$ cat src/rtl/pc_pkg.sv
// Shared constants and the next-PC source encoding for the
// program-counter sequencer.
package pc_pkg;

   localparam int PC_W = 32;

   localparam logic [PC_W-1:0] DEF_RESET_VEC = 32'h0000_0000;
   localparam logic [PC_W-1:0] DEF_EXC_VEC   = 32'h0000_0800;

   typedef enum logic [2:0] {
      EXC,
      ERET,
      HOLD,
      JR,
      J,
      BR,
      SEQ
   } next_src_t;

endpackage

$ cat src/rtl/ras_stack.sv
// Return-address stack: circular pointer with a saturating count,
// so a push when full silently overwrites the oldest entry.
module ras_stack
   import pc_pkg::*;
#(
   parameter int DEPTH = 4,
   parameter int W     = PC_W
) (
   input  logic         clk,
   input  logic         reset,
   input  logic         push,
   input  logic         pop,
   input  logic [W-1:0] wdata,
   output logic [W-1:0] top,
   output logic         empty,
   output logic         full
);

   localparam int AW = $clog2(DEPTH);
   localparam int CW = $clog2(DEPTH + 1);

   logic [W-1:0]  mem_q [DEPTH];
   logic [AW-1:0] ptr_q, ptr_d, ptr_pop;
   logic [CW-1:0] cnt_q, cnt_d, cnt_pop;

   // pop is resolved first so push+pop replaces the top in place
   always_comb begin
      ptr_pop = ptr_q;
      cnt_pop = cnt_q;
      if (pop && cnt_q != '0) begin
         ptr_pop = ptr_q - AW'(1);
         cnt_pop = cnt_q - CW'(1);
      end
      ptr_d = ptr_pop;
      cnt_d = cnt_pop;
      if (push) begin
         ptr_d = ptr_pop + AW'(1);
         if (cnt_pop != CW'(DEPTH))
            cnt_d = cnt_pop + CW'(1);
      end
   end

   always_ff @(posedge clk or posedge reset) begin
      if (reset) begin
         ptr_q <= '0;
         cnt_q <= '0;
         for (int i = 0; i < DEPTH; i++)
            mem_q[i] <= '0;
      end else begin
         ptr_q <= ptr_d;
         cnt_q <= cnt_d;
         if (push)
            mem_q[ptr_d] <= wdata;
      end
   end

   assign empty = (cnt_q == '0);
   assign full  = (cnt_q == CW'(DEPTH));
   assign top   = empty ? '0 : mem_q[ptr_q];

endmodule

$ cat src/rtl/pc_sequencer.sv
// Program counter with prioritised redirects, private EPC/EXL state
// and a return-address stack that checks jr $ra targets.
module pc_sequencer
   import pc_pkg::*;
#(
   parameter logic [PC_W-1:0] RESET_VEC = DEF_RESET_VEC,
   parameter logic [PC_W-1:0] EXC_VEC   = DEF_EXC_VEC,
   parameter int              RAS_DEPTH = 4
) (
   input  logic            clk,
   input  logic            reset,
   input  logic            stall,
   input  logic            HasExp,
   input  logic            IsEret,
   input  logic            IsJR,
   input  logic            JrIsRa,
   input  logic            Jump,
   input  logic            IsJAL,
   input  logic            Branch,
   input  logic            Equal,
   input  logic            BneOrBeq,
   input  logic [25:0]     op,
   input  logic [PC_W-1:0] jumpamt,
   input  logic [PC_W-1:0] jumpaddr,
   output logic [PC_W-1:0] progaddr,
   output logic [PC_W-1:0] epc,
   output logic            exc_level,
   output logic [PC_W-1:0] ras_top,
   output logic            ras_miss
);

   logic [PC_W-1:0] pc_q, pc_d;
   logic [PC_W-1:0] epc_q, epc_d;
   logic            exl_q, exl_d;
   logic            miss_q, miss_d;

   logic [PC_W-1:0] pc4, br_tgt;
   logic            br_taken, eret_take;
   logic            ras_en, ras_push, ras_pop;
   logic            ras_empty, ras_full;
   next_src_t       sel;

   assign pc4       = pc_q + 32'd4;
   assign br_tgt    = pc4 + (jumpamt << 2);
   assign br_taken  = Branch & (Equal ^ BneOrBeq);
   assign eret_take = IsEret & exl_q;

   always_comb begin
      sel = SEQ;
      priority case (1'b1)
         HasExp:    sel = EXC;
         eret_take: sel = ERET;
         stall:     sel = HOLD;
         IsJR:      sel = JR;
         Jump:      sel = J;
         br_taken:  sel = BR;
         default:   sel = SEQ;
      endcase
   end

   always_comb begin
      pc_d = pc4;
      unique case (sel)
         EXC:     pc_d = EXC_VEC;
         ERET:    pc_d = epc_q;
         HOLD:    pc_d = pc_q;
         JR:      pc_d = jumpaddr;
         J:       pc_d = {pc4[31:28], op, 2'b00};
         BR:      pc_d = br_tgt;
         default: pc_d = pc4;
      endcase
   end

   // nested exceptions keep the original return point
   always_comb begin
      epc_d = epc_q;
      exl_d = exl_q;
      if (HasExp) begin
         exl_d = 1'b1;
         if (!exl_q)
            epc_d = pc_q;
      end else if (eret_take) begin
         exl_d = 1'b0;
      end
   end

   assign ras_en   = (sel != EXC) && (sel != ERET) && (sel != HOLD);
   assign ras_push = ras_en & Jump & IsJAL;
   assign ras_pop  = ras_en & IsJR & JrIsRa;
   assign miss_d   = ras_pop & (ras_empty | (ras_top != jumpaddr));

   ras_stack #(
      .DEPTH (RAS_DEPTH),
      .W     (PC_W)
   ) u_ras (
      .clk   (clk),
      .reset (reset),
      .push  (ras_push),
      .pop   (ras_pop),
      .wdata (pc4),
      .top   (ras_top),
      .empty (ras_empty),
      .full  (ras_full)
   );

   always_ff @(posedge clk or posedge reset) begin
      if (reset) begin
         pc_q   <= RESET_VEC;
         epc_q  <= '0;
         exl_q  <= 1'b0;
         miss_q <= 1'b0;
      end else begin
         pc_q   <= pc_d;
         epc_q  <= epc_d;
         exl_q  <= exl_d;
         miss_q <= miss_d;
      end
   end

   assign progaddr  = pc_q;
   assign epc       = epc_q;
   assign exc_level = exl_q;
   assign ras_miss  = miss_q;

endmodule

$ cat config.mk
export PLATFORM = asap7
export DESIGN_NAME = pc_sequencer
export DESIGN_NICKNAME = d
export VERILOG_FILES = /design/src/rtl/pc_pkg.sv /design/src/rtl/ras_stack.sv /design/src/rtl/pc_sequencer.sv
export SDC_FILE = /design/constraint.sdc
export NUM_CORES = 1
export LEC_CHECK = 0
export ABC_CLOCK_PERIOD_IN_PS = 590
export BUFFER_PORTS_ARGS = -buffer_cell BUFx3_ASAP7_75t_R
export CAP_MARGIN = 5
export CORE_ASPECT_RATIO = 0.7
export CORE_UTILIZATION = 35
export CORNER = BC
export DETAILED_ROUTE_END_ITERATION = 12
export GPL_TIMING_DRIVEN = 0
export SKIP_CTS_REPAIR_TIMING = 1
export SLEW_MARGIN = 15
export SYNTH_ARGS = -nofsm -noshare
export SYNTH_HDL_FRONTEND = slang
export SYNTH_SLANG_ARGS = --single-unit
$ cat constraint.sdc
# times in ps, capacitances in fF
create_clock -name clk -period 590 [get_ports clk]
set_clock_uncertainty 10 [all_clocks]
set_input_delay 118 -clock clk [delete_from_list [all_inputs] [get_ports clk]]
set_output_delay 118 -clock clk [all_outputs]
set_load 5 [all_outputs]
==> out/qor.csv, run 1 <==
metric;value;unit
cts_max_level;4;
grt_pass1_vias;15150;
clk_latency;67;ps
finalWorstSetupSlack;129.9;ps
die_x;31.42;um
clk_path_buf_depth;2;
worst-endpoint-required;626;ps
final_util;42.40;%
syn-cell-area;212.1;um^2
synthTopCellsByArea;DFFASRHQNx1, OA21x2, NAND2x1;
leakagePower;145.3;nW
root_buffer;BUFx8;
vdd_drop_max;3525;uV
ys_async_sr_fraction;100.0;%
max_slew_margin;62.84;%
drv_cap;0;
gp_congestion;0.6264;
total_power;2.954;mW
synth_top_area_share;35.57;%
report.final.slew_viol_count;0;
setup_violations;0;
hold_class;reg -> reg;
vias;18420;
finalHoldViolCount;0;
r2r_setup_slack;130;ps
start_util;35.65;%
holdWs;29.54;ps
yosysTopAreaCell;DFFASRHQNx1;
ys_seq_elements;199;
area_delta_synth_final;18.94;%
status;completed;
synth_seq_area_share;35.57;%
synthCells;1586;
rsz0062_at_grt;no;
die_area;709.9;um^2
min_period;460.1;ps
die_h;22.59;um
drt_wl_total;7.255;mm
first_pass_iters;4;
synth_flop_cell;DFFASRHQNx1;
place_inst;2168;
yosysMostFrequentCell;NAND2x1;
dp_hpwl;5.676;mm
diodes;0;
grt_use_total;11.96;%
crit_arrival;496;ps
p_per_area;11710;nW/um^2
cts_buffers;17;
drc;0;
finalCritPeriodShare;77.98;%
worst_setup_path_start_kind;flip-flop;
overflow;0;
grt_max_degree;49;
ys_warn_count;1;
final_cells;2199;
cts.sinks;199;
path_class;reg -> reg;
critPathCaptureType;flip-flop;
max_freq;2174;MHz
io_buffer_count;192;
pre_cts_slack;125.5;ps
finalNetCount;2103;
ys_top_cells_by_count;NAND2x1, OA21x2, DFFASRHQNx1;
rows;75;
layout-drive-gt1-share;42.47;%
postRouteAntennaNets;0;
cp_max_fo;10;
yosys.cell_types.count;44;
clk_pin_slew;14;ps
vias_per_cell;8.375;
fp.coreArea;594.9;um^2
grt_pass1_wl;10.08;mm
drtIter0Drc;418;
worst_slew_pin_slew;118.9;ps
cts_tree;built;
wl_per_cell;3.299;um
io_pins;200;
synth.avg_cell_area;0.1337;um^2
worst paths after layout:
kind                                          from                    endpoint  cells after the start
min in group asynchronous                    reset  u_ras.mem_q[9]$_DFFE_PP0P_                      2
hold reg to reg            progaddr[1]$_DFFE_PP0P_     progaddr[1]$_DFFE_PP0P_                      1
setup / recovery           progaddr[2]$_DFFE_PP0N_    progaddr[31]$_DFFE_PP0N_                     16
setup reg to reg           progaddr[2]$_DFFE_PP0N_    progaddr[31]$_DFFE_PP0N_                     16
hold / removal             progaddr[1]$_DFFE_PP0P_     progaddr[1]$_DFFE_PP0P_                      1
max in group asynchronous                    reset    progaddr[24]$_DFFE_PP0N_                      5
sequential cells by signal, indices dropped and copies added (netlist names):
name and count:
progaddr 32, ras_miss 1, u_ras.cnt_q 3, exc_level 1, epc 32, u_ras.mem_q 128
u_ras.ptr_q 2
per-layer routing:
layer / vias up / wire, um / track usage, %
M1: 6078 / - / -
M4: 197 / 1177 / 5.376
M6: 0 / 0 / 0
M3: 1760 / 3016 / 20.76
M5: 4 / 192 / 1.962
M2: 10380 / 2867 / 30.92
M7: - / 0 / 0
cell usage in the layout (no fill, tap or decap), drive strengths merged, types with 3 or more instances in the layout:
cell type,netlist,layout
AND2,41,41
AND3,50,50
AND4,4,4
AO21,98,98
AO211,4,4
AO22,6,6
AO221,52,52
AO222,3,3
AO31,5,5
AO32,3,3
AOI21,19,19
AOI211,4,4
AOI221,3,3
BUF,110,325
CKINVDC,0,5
DFFASRHQN,199,199
INV,171,178
MAJ,16,16
NAND2,221,221
NAND3,6,6
NOR2,32,32
NOR3,10,10
OA21,206,206
OA211,86,86
OA22,7,7
OA222,3,3
OAI21,10,10
OR2,27,27
OR3,38,38
OR4,19,19
OR5,10,10
TIEHI,1,199
XNOR2,64,64
XOR2,49,49
kinds of logic after synthesis:
kind of cell / count (synthesis) / synth area share (%)
AOI/OAI and AO/OA: 514 / 27.40
xor gates and xnor gates: 113 / 8.553
adders and majority gates: 18 / 1.183
buffers and inverters: 281 / 7.418
DFF: 199 / 35.57
other: 1 / 0.02063
and+or+nand+nor: 460 / 19.86
power by group:
part | internal [mW] | switching [mW]
combinational | 0.766 | 0.784
clock | 0.286 | 0.244
sequential | 0.736 | 0.137
total | 1.79 | 1.16
worst max-delay path, cell delays in order (launching register included):
cell,delay (ps)
DFFASRHQNx1,39
BUFx2,22
BUFx2,31
XOR2x2,35
INVx1,14
FAx1,26
FAx1,34
AO221x1,27
AO22x1,22
AO211x2,30
AO211x2,26
AO21x1,21
AO21x1,26
AO21x1,24
AO21x1,18
AO31x2,16
AO22x2,15
layout make-up:
cell class / instances / area (um^2)
fill: 3009 / 342.6
buffer: 110 / 8.252
multi-input combinational: 1105 / 120.9
inverter: 171 / 7.509
timing repair buffer: 196 / 18.08
sequential: 199 / 75.44
tap: 188 / 5.482
clock buffer: 19 / 5.555
clock inverter: 12 / 2.362
tie: 199 / 8.704
metrics by stage:
step           area [um^2]  setup TNS, ps
2_1_floorplan        220.7              0
3_3_place_gp         243.0         -11553
3_5_place_dp         244.3              0
4_1_cts              252.2              0
5_1_grt              252.2              0
6_report             252.2              0
(Power assumes the default switching activity.)
==> inputs of run 2 (changes only) <==
ABC_CLOCK_PERIOD_IN_PS = 414   (was 590)
clock period = 414 ps   (was 590 ps; I/O delays follow)
==> run 2 against run 1 <==
Sequential cell count stayed put; largest cell class unchanged; sequential share of layout area decreased by 0.19 points; combinational power up 43%; utilization grew 0.27 points; first-iteration DRC count up 29%; largest power group unchanged; routed wire length fell by 0.11%.
==> out/qor.csv, run 2 (same netlist as run 1, synthesis figures left out) <==
metric;value;unit;change
cts_tree;built;;
multi_input_area;121.2;um^2;+0.26%
report.final.slew_viol_count;0;;unchanged
dpl_cell_area;244.0;um^2;-0.12%
drt_wl_total;7.247;mm;-0.11%
finalCritPeriodShare;98.50;%;+21 points
largest_reg_flops;128;;unchanged
overflow;0;;unchanged
cts_max_level;4;;unchanged
die_x;31.42;um;unchanged
final_area;253.9;um^2;+0.65%
reg2reg_to;progaddr[29]$_DFFE_PP0N_;;
cts.sinks;199;;unchanged
vdd_drop_max;5936;uV;+68%
root_buffer;BUFx8;;
gp_congestion;0.6269;;about the same
diodes;0;;unchanged
clk_pin_slew;17;ps;+4 ps
fp.coreArea;594.9;um^2;unchanged
io_pins;200;;unchanged
wl_m2;2.868;mm;about the same
drc;0;;unchanged
cp_max_fo;10;;unchanged
hold_class;in -> async;;
p_per_area;16810;nW/um^2;+44%
clk_path_buf_depth;2;;unchanged
grt_pass1_vias;15270;;+0.82%
vias;18350;;-0.36%
start_util;35.65;%;unchanged
die_h;22.59;um;unchanged
top_register;u_ras.mem_q;;
grt_use_total;11.87;%;-0.089 points
clk_latency;66;ps;about the same
r2r_cells;16;;unchanged
max_freq;2452;MHz;+13%
min_period;407.8;ps;-52.31 ps
layout-drive-gt1-share;43.13;%;+0.66 points
drv_cap;0;;unchanged
wl_per_cell;3.279;um;-0.61%
regArea;75.44;um^2;unchanged
max_slew_margin;47.11;%;-16 points
wl_m4;1.128;mm;-4.2%
leakagePower;146.9;nW;+1.1%
worst_slew_pin_slew;169.2;ps;+50.34 ps
die_area;709.9;um^2;unchanged
drtIter0Drc;541;;+29%
io_buffer_count;192;;unchanged
status;completed;;
rsz0062_at_grt;no;;
total_power;4.267;mW;+44%
postRouteAntennaNets;0;;unchanged
r2r_setup_slack;6;ps;-124 ps
worstReg2RegStart;progaddr[2]$_DFFE_PP0N_;;
endpoint;progaddr[29]$_DFFE_PP0N_;;
first_pass_iters;4;;unchanged
dp_hpwl;5.656;mm;-0.35%
final_common_cell;NAND2x1;;
worst_setup_path_start_kind;flip-flop;;
finalNetCount;2113;;+0.48%
area_delta_synth_final;19.71;%;
grt_max_degree;66;;+35%
critPathCaptureType;flip-flop;;
setup_violations;0;;unchanged
worst-endpoint-required;452;ps;-174 ps
vias_per_cell;8.303;;-0.85%
cts_buffers;17;;unchanged
finalHoldViolCount;0;;unchanged
rows;75;;unchanged
crit_arrival;445;ps;-50 ps
final_cell_mix;NAND2x1, BUFx3, OA21x2, DFFASRHQNx1, TIEHIx1;;
grt_pass1_wl;10.01;mm;-0.71%
wl_m3;3.064;mm;+1.6%
fillerInstances;3037;;+0.93%
cp-startpoint;progaddr[2]$_DFFE_PP0N_;;
path_class;reg -> reg;;
-- run 2: cell count changes in the layout (fill, tap and decap cells not counted), sizes merged --
cell,previous run,this run
BUF,325,337
INV,178,177
-- run 2: worst min-delay path by stage --
stage | slack [ps] | cells after the start | endpoint
finish | 10 | 2 | u_ras.mem_q[41]$_DFFE_PP0P_
detailed placement | 29 | 1 | progaddr[0]$_DFFE_PP0P_
CTS | 14 | 2 | u_ras.mem_q[9]$_DFFE_PP0P_
global route | 10 | 2 | u_ras.mem_q[9]$_DFFE_PP0P_
floorplan | 28 | 1 | progaddr[0]$_DFFE_PP0P_
global placement | 29 | 1 | progaddr[1]$_DFFE_PP0P_
-- run 2: per-layer routing --
metal  GRT usage (%)  vias to the layer above  part of all wire [%]
M2             30.68                    10380                    40
M3             20.75                     1675                    42
M4             5.205                      190                    16
M1                 -                     6098                     -
M5             1.780                        4                   2.4
M7                 0                        -                     0
M6            0.1551                        0                  0.14
-- run 2: stage by stage --
step	worst slack (ps)	instances	util, %	setup TNS [ps]	hold slack, ps
after CTS	-37.62	2199	42.44	-331.9	14.00
final	6.226	2210	42.68	0	10.24
after global placement	-32.33	2164	40.85	-561.9	29.24
after global routing	0.005190	2210	42.68	0	9.523
after floorplan	11.21	1784	-	0	28.02
after detailed placement	-31.52	2167	41.02	-599.9	29.48
-- run 2: power by group --
part           internal [mW]  leakage, nW  switching (mW)
sequential              1.05         23.8           0.194
combinational           1.10          116            1.12
clock                  0.452         7.20           0.347
total                   2.60          147            1.66
-- run 2: worst max-delay path: stages (launching register included) --
cell and delay (ps):
DFFASRHQNx1 40, BUFx3 18, BUFx6f 17, XOR2x2 30
INVx2 8, FAx1 30, FAx1 26, AO221x1 26
AO22x1 23, AO211x2 23, AO211x2 20, AO21x2 22
AND2x2 17, OA21x2 20, OA21x2 18, XNOR2x2 21
AO221x1 18
-- run 2: area by class of cell --
cell class	instances	area share, %
Clock inverter	11	0.8844
Tap cell	188	2.159
Multi-Input combinational cell	1105	47.73
Clock buffer	21	2.435
Tie cell	199	3.429
Buffer	110	3.297
Sequential cell	199	29.72
Timing Repair Buffer	206	7.374
Inverter	171	2.975
==> inputs of run 3 (changes only) <==
SYNTH_HIERARCHICAL = 1   (was not set)
SYNTH_MINIMUM_KEEP_SIZE = 0   (was not set)
==> run 3 against run 2 <==
The run now ends with negative setup slack unresolved; routed wire length decreased by 1.7%; cell count increased by 2.0%; synthesized area increased by 2.2%; register-to-register slack got worse by 14 ps; fmax decreased by 3.3%; non-clock buffer count increased by 52; total power decreased by 5.3%; die area increased by 2.0%; critical path type unchanged; largest power group unchanged.
==> out/qor.csv, run 3 <==
metric;value;unit;change
cts_max_level;4;;unchanged
start_util;35.56;%;-0.085 points
wl_m4;1.215;mm;+7.7%
p_int;2.523;mW;-3.1%
synthCells;1582;;-0.25%
rsz0062_at_grt;yes;;
cp_max_fo;9;;-1
leakagePower;155.6;nW;+5.9%
clk_latency;63;ps;-3 ps
vdd_drop_max;5437;uV;-8.4%
cts_tree;built;;
violations;negative setup slack;;
vias_per_cell;8.311;;about the same
cts_buffers;17;;unchanged
die_h;22.82;um;+1.0%
worst-endpoint-required;452;ps;about the same
r2r_cells;15;;-1
top_register;u_ras/mem_q;;
drv_cap;0;;unchanged
r2r_setup_slack;-8;ps;-14 ps
first_pass_iters;4;;unchanged
crit_arrival;460;ps;+14 ps
diodes;0;;unchanged
synth.avg_cell_area;0.1370;um^2;+2.5%
rows;76;;+1.3%
holdWs;7.757;ps;-2.487 ps
max_slew_margin;66.96;%;+20 points
p_sw;1.518;mW;-8.7%
grt_pass1_wl;10.02;mm;+0.13%
final_area;262.8;um^2;+3.5%
critPathCaptureType;flip-flop;;
worst_setup_path_start_kind;flip-flop;;
postRouteAntennaNets;0;;unchanged
clk_pin_slew;14;ps;-3 ps
total_power;4.042;mW;-5.3%
finalWorstSetupSlack;-7.558;ps;-13.78 ps
report.final.slew_viol_count;0;;unchanged
drtIter0Drc;627;;+16%
gp_congestion;0.6231;;-0.61%
root_buffer;BUFx8;;
die_x;31.74;um;+1.0%
ys_warn_count;33;;+32
layout-drive-gt1-share;44.86;%;+1.7 points
fp.coreArea;609.4;um^2;+2.5%
finalCritPeriodShare;101.8;%;+3.3 points
setup_violations;3;;+3
overflow;0;;unchanged
wl_m3;2.942;mm;-4.0%
grt_max_degree;47;;-29%
setup_tns;-16.69;ps;-16.69 ps
p_comb_share;49.6;%;-2.5 points
grt_pass1_vias;15590;;+2.1%
reg2reg_to;progaddr[31]$_DFFE_PP0N_;;
die_area;724.4;um^2;+2.0%
grt_use_total;11.42;%;-0.45 points
wl_m2;2.826;mm;-1.5%
io_buffer_count;197;;+2.6%
max_freq;2372;MHz;-3.3%
drt_wl_total;7.123;mm;-1.7%
finalNetCount;2155;;+2.0%
cts.sinks;199;;unchanged
drc;0;;unchanged
p_seq_share;31.5;%;+2.4 points
worst_slew_pin_slew;105.7;ps;-63.50 ps
final_cell_mix;BUFx3, NAND2x1, DFFASRHQNx1, TIEHIx1, INVx1;;
min_period;421.6;ps;+13.78 ps
wl_per_cell;3.159;um;-3.7%
finalHoldViolCount;0;;unchanged
worstReg2RegStart;progaddr[2]$_DFFE_PP0N_;;
syn-cell-area;216.7;um^2;+2.2%
hold_class;in -> async;;
area_delta_synth_final;21.26;%;
status;finished with violations;;
clk_path_buf_depth;2;;unchanged
vias;18740;;+2.1%
io_pins;200;;unchanged
dp_hpwl;5.602;mm;-0.94%
largest_reg_flops;128;;unchanged
path_class;reg -> reg;;
p_per_area;15380;nW/um^2;-8.5%
pwr-share-clk;18.9;%;+0.2 points
final_common_cell;BUFx3;;
swShare;37.57;%;-1.4 points
dpl_cell_area;249.8;um^2;+2.4%
==> run 3: worst max path at each step <==
stage,slack (ps),startpoint,end
2_1_floorplan,7,progaddr[2]$_DFFE_PP0N_,progaddr[31]$_DFFE_PP0N_
3_3_place_gp,-38,reset,u_ras/mem_q[54]$_DFFE_PP0P_
3_5_place_dp,-34,progaddr[2]$_DFFE_PP0N_,progaddr[31]$_DFFE_PP0N_
4_1_cts,-43,progaddr[2]$_DFFE_PP0N_,progaddr[31]$_DFFE_PP0N_
5_1_grt,-12,progaddr[2]$_DFFE_PP0N_,progaddr[31]$_DFFE_PP0N_
6_report,-8,progaddr[2]$_DFFE_PP0N_,progaddr[31]$_DFFE_PP0N_
==> run 3: critical path: stages, from the launching register on <==
cell,delay [ps]
DFFASRHQNx1,47
BUFx6f,19
OR5x1,29
BUFx6f,18
OR3x4,38
OR3x2,31
AO21x2,26
INVx4,8
XNOR2x2,28
OR2x6,21
OR3x1,23
OAI21x1,15
AO221x2,28
AO32x1,25
XNOR2x1,17
AO21x2,16
==> run 3: metrics by stage <==
stage | instances | utilization, % | setup slack [ps]
final | 2255 | 43.13 | -7.558
after floorplan | 1779 | - | 6.690
after global placement | 2167 | 40.72 | -37.93
after CTS | 2204 | 42.28 | -42.71
after detailed placement | 2172 | 40.99 | -34.19
after global routing | 2255 | 43.13 | -12.17
==> run 3: per-layer routing <==
| metal | GRT usage, % | part of all wire (%) |
|---|---|---|
| M7 | 0 | 0 |
| M6 | 0 | 0.042 |
| M5 | 1.747 | 1.9 |
| M4 | 5.797 | 17 |
| M3 | 19.23 | 41 |
| M2 | 29.93 | 40 |
==> run 3: area by class of cell <==
| class | instances | area (um^2) |
|---|---|---|
| Fill cell | 2970 | 346.6 |
| Multi-Input combinational cell | 1075 | 123.8 |
| Sequential cell | 199 | 75.44 |
| Timing Repair Buffer | 253 | 23.44 |
| Buffer | 115 | 9.477 |
| Tie cell | 199 | 8.704 |
| Inverter | 191 | 8.529 |
| Clock buffer | 19 | 5.715 |
| Tap cell | 191 | 5.570 |
| Clock inverter | 13 | 2.143 |
==> run 3: power groups by stage <==
| stage | clock network, mW | registers (mW) | logic, mW |
|---|---|---|---|
| floorplan | 0 | 1.28 | 1.58 |
| global placement | 0 | 1.30 | 1.92 |
| detailed placement | 0 | 1.29 | 1.94 |
| CTS | 0.771 | 1.27 | 1.94 |
| global route | 0.790 | 1.29 | 2.07 |
| finish | 0.763 | 1.27 | 2.01 |
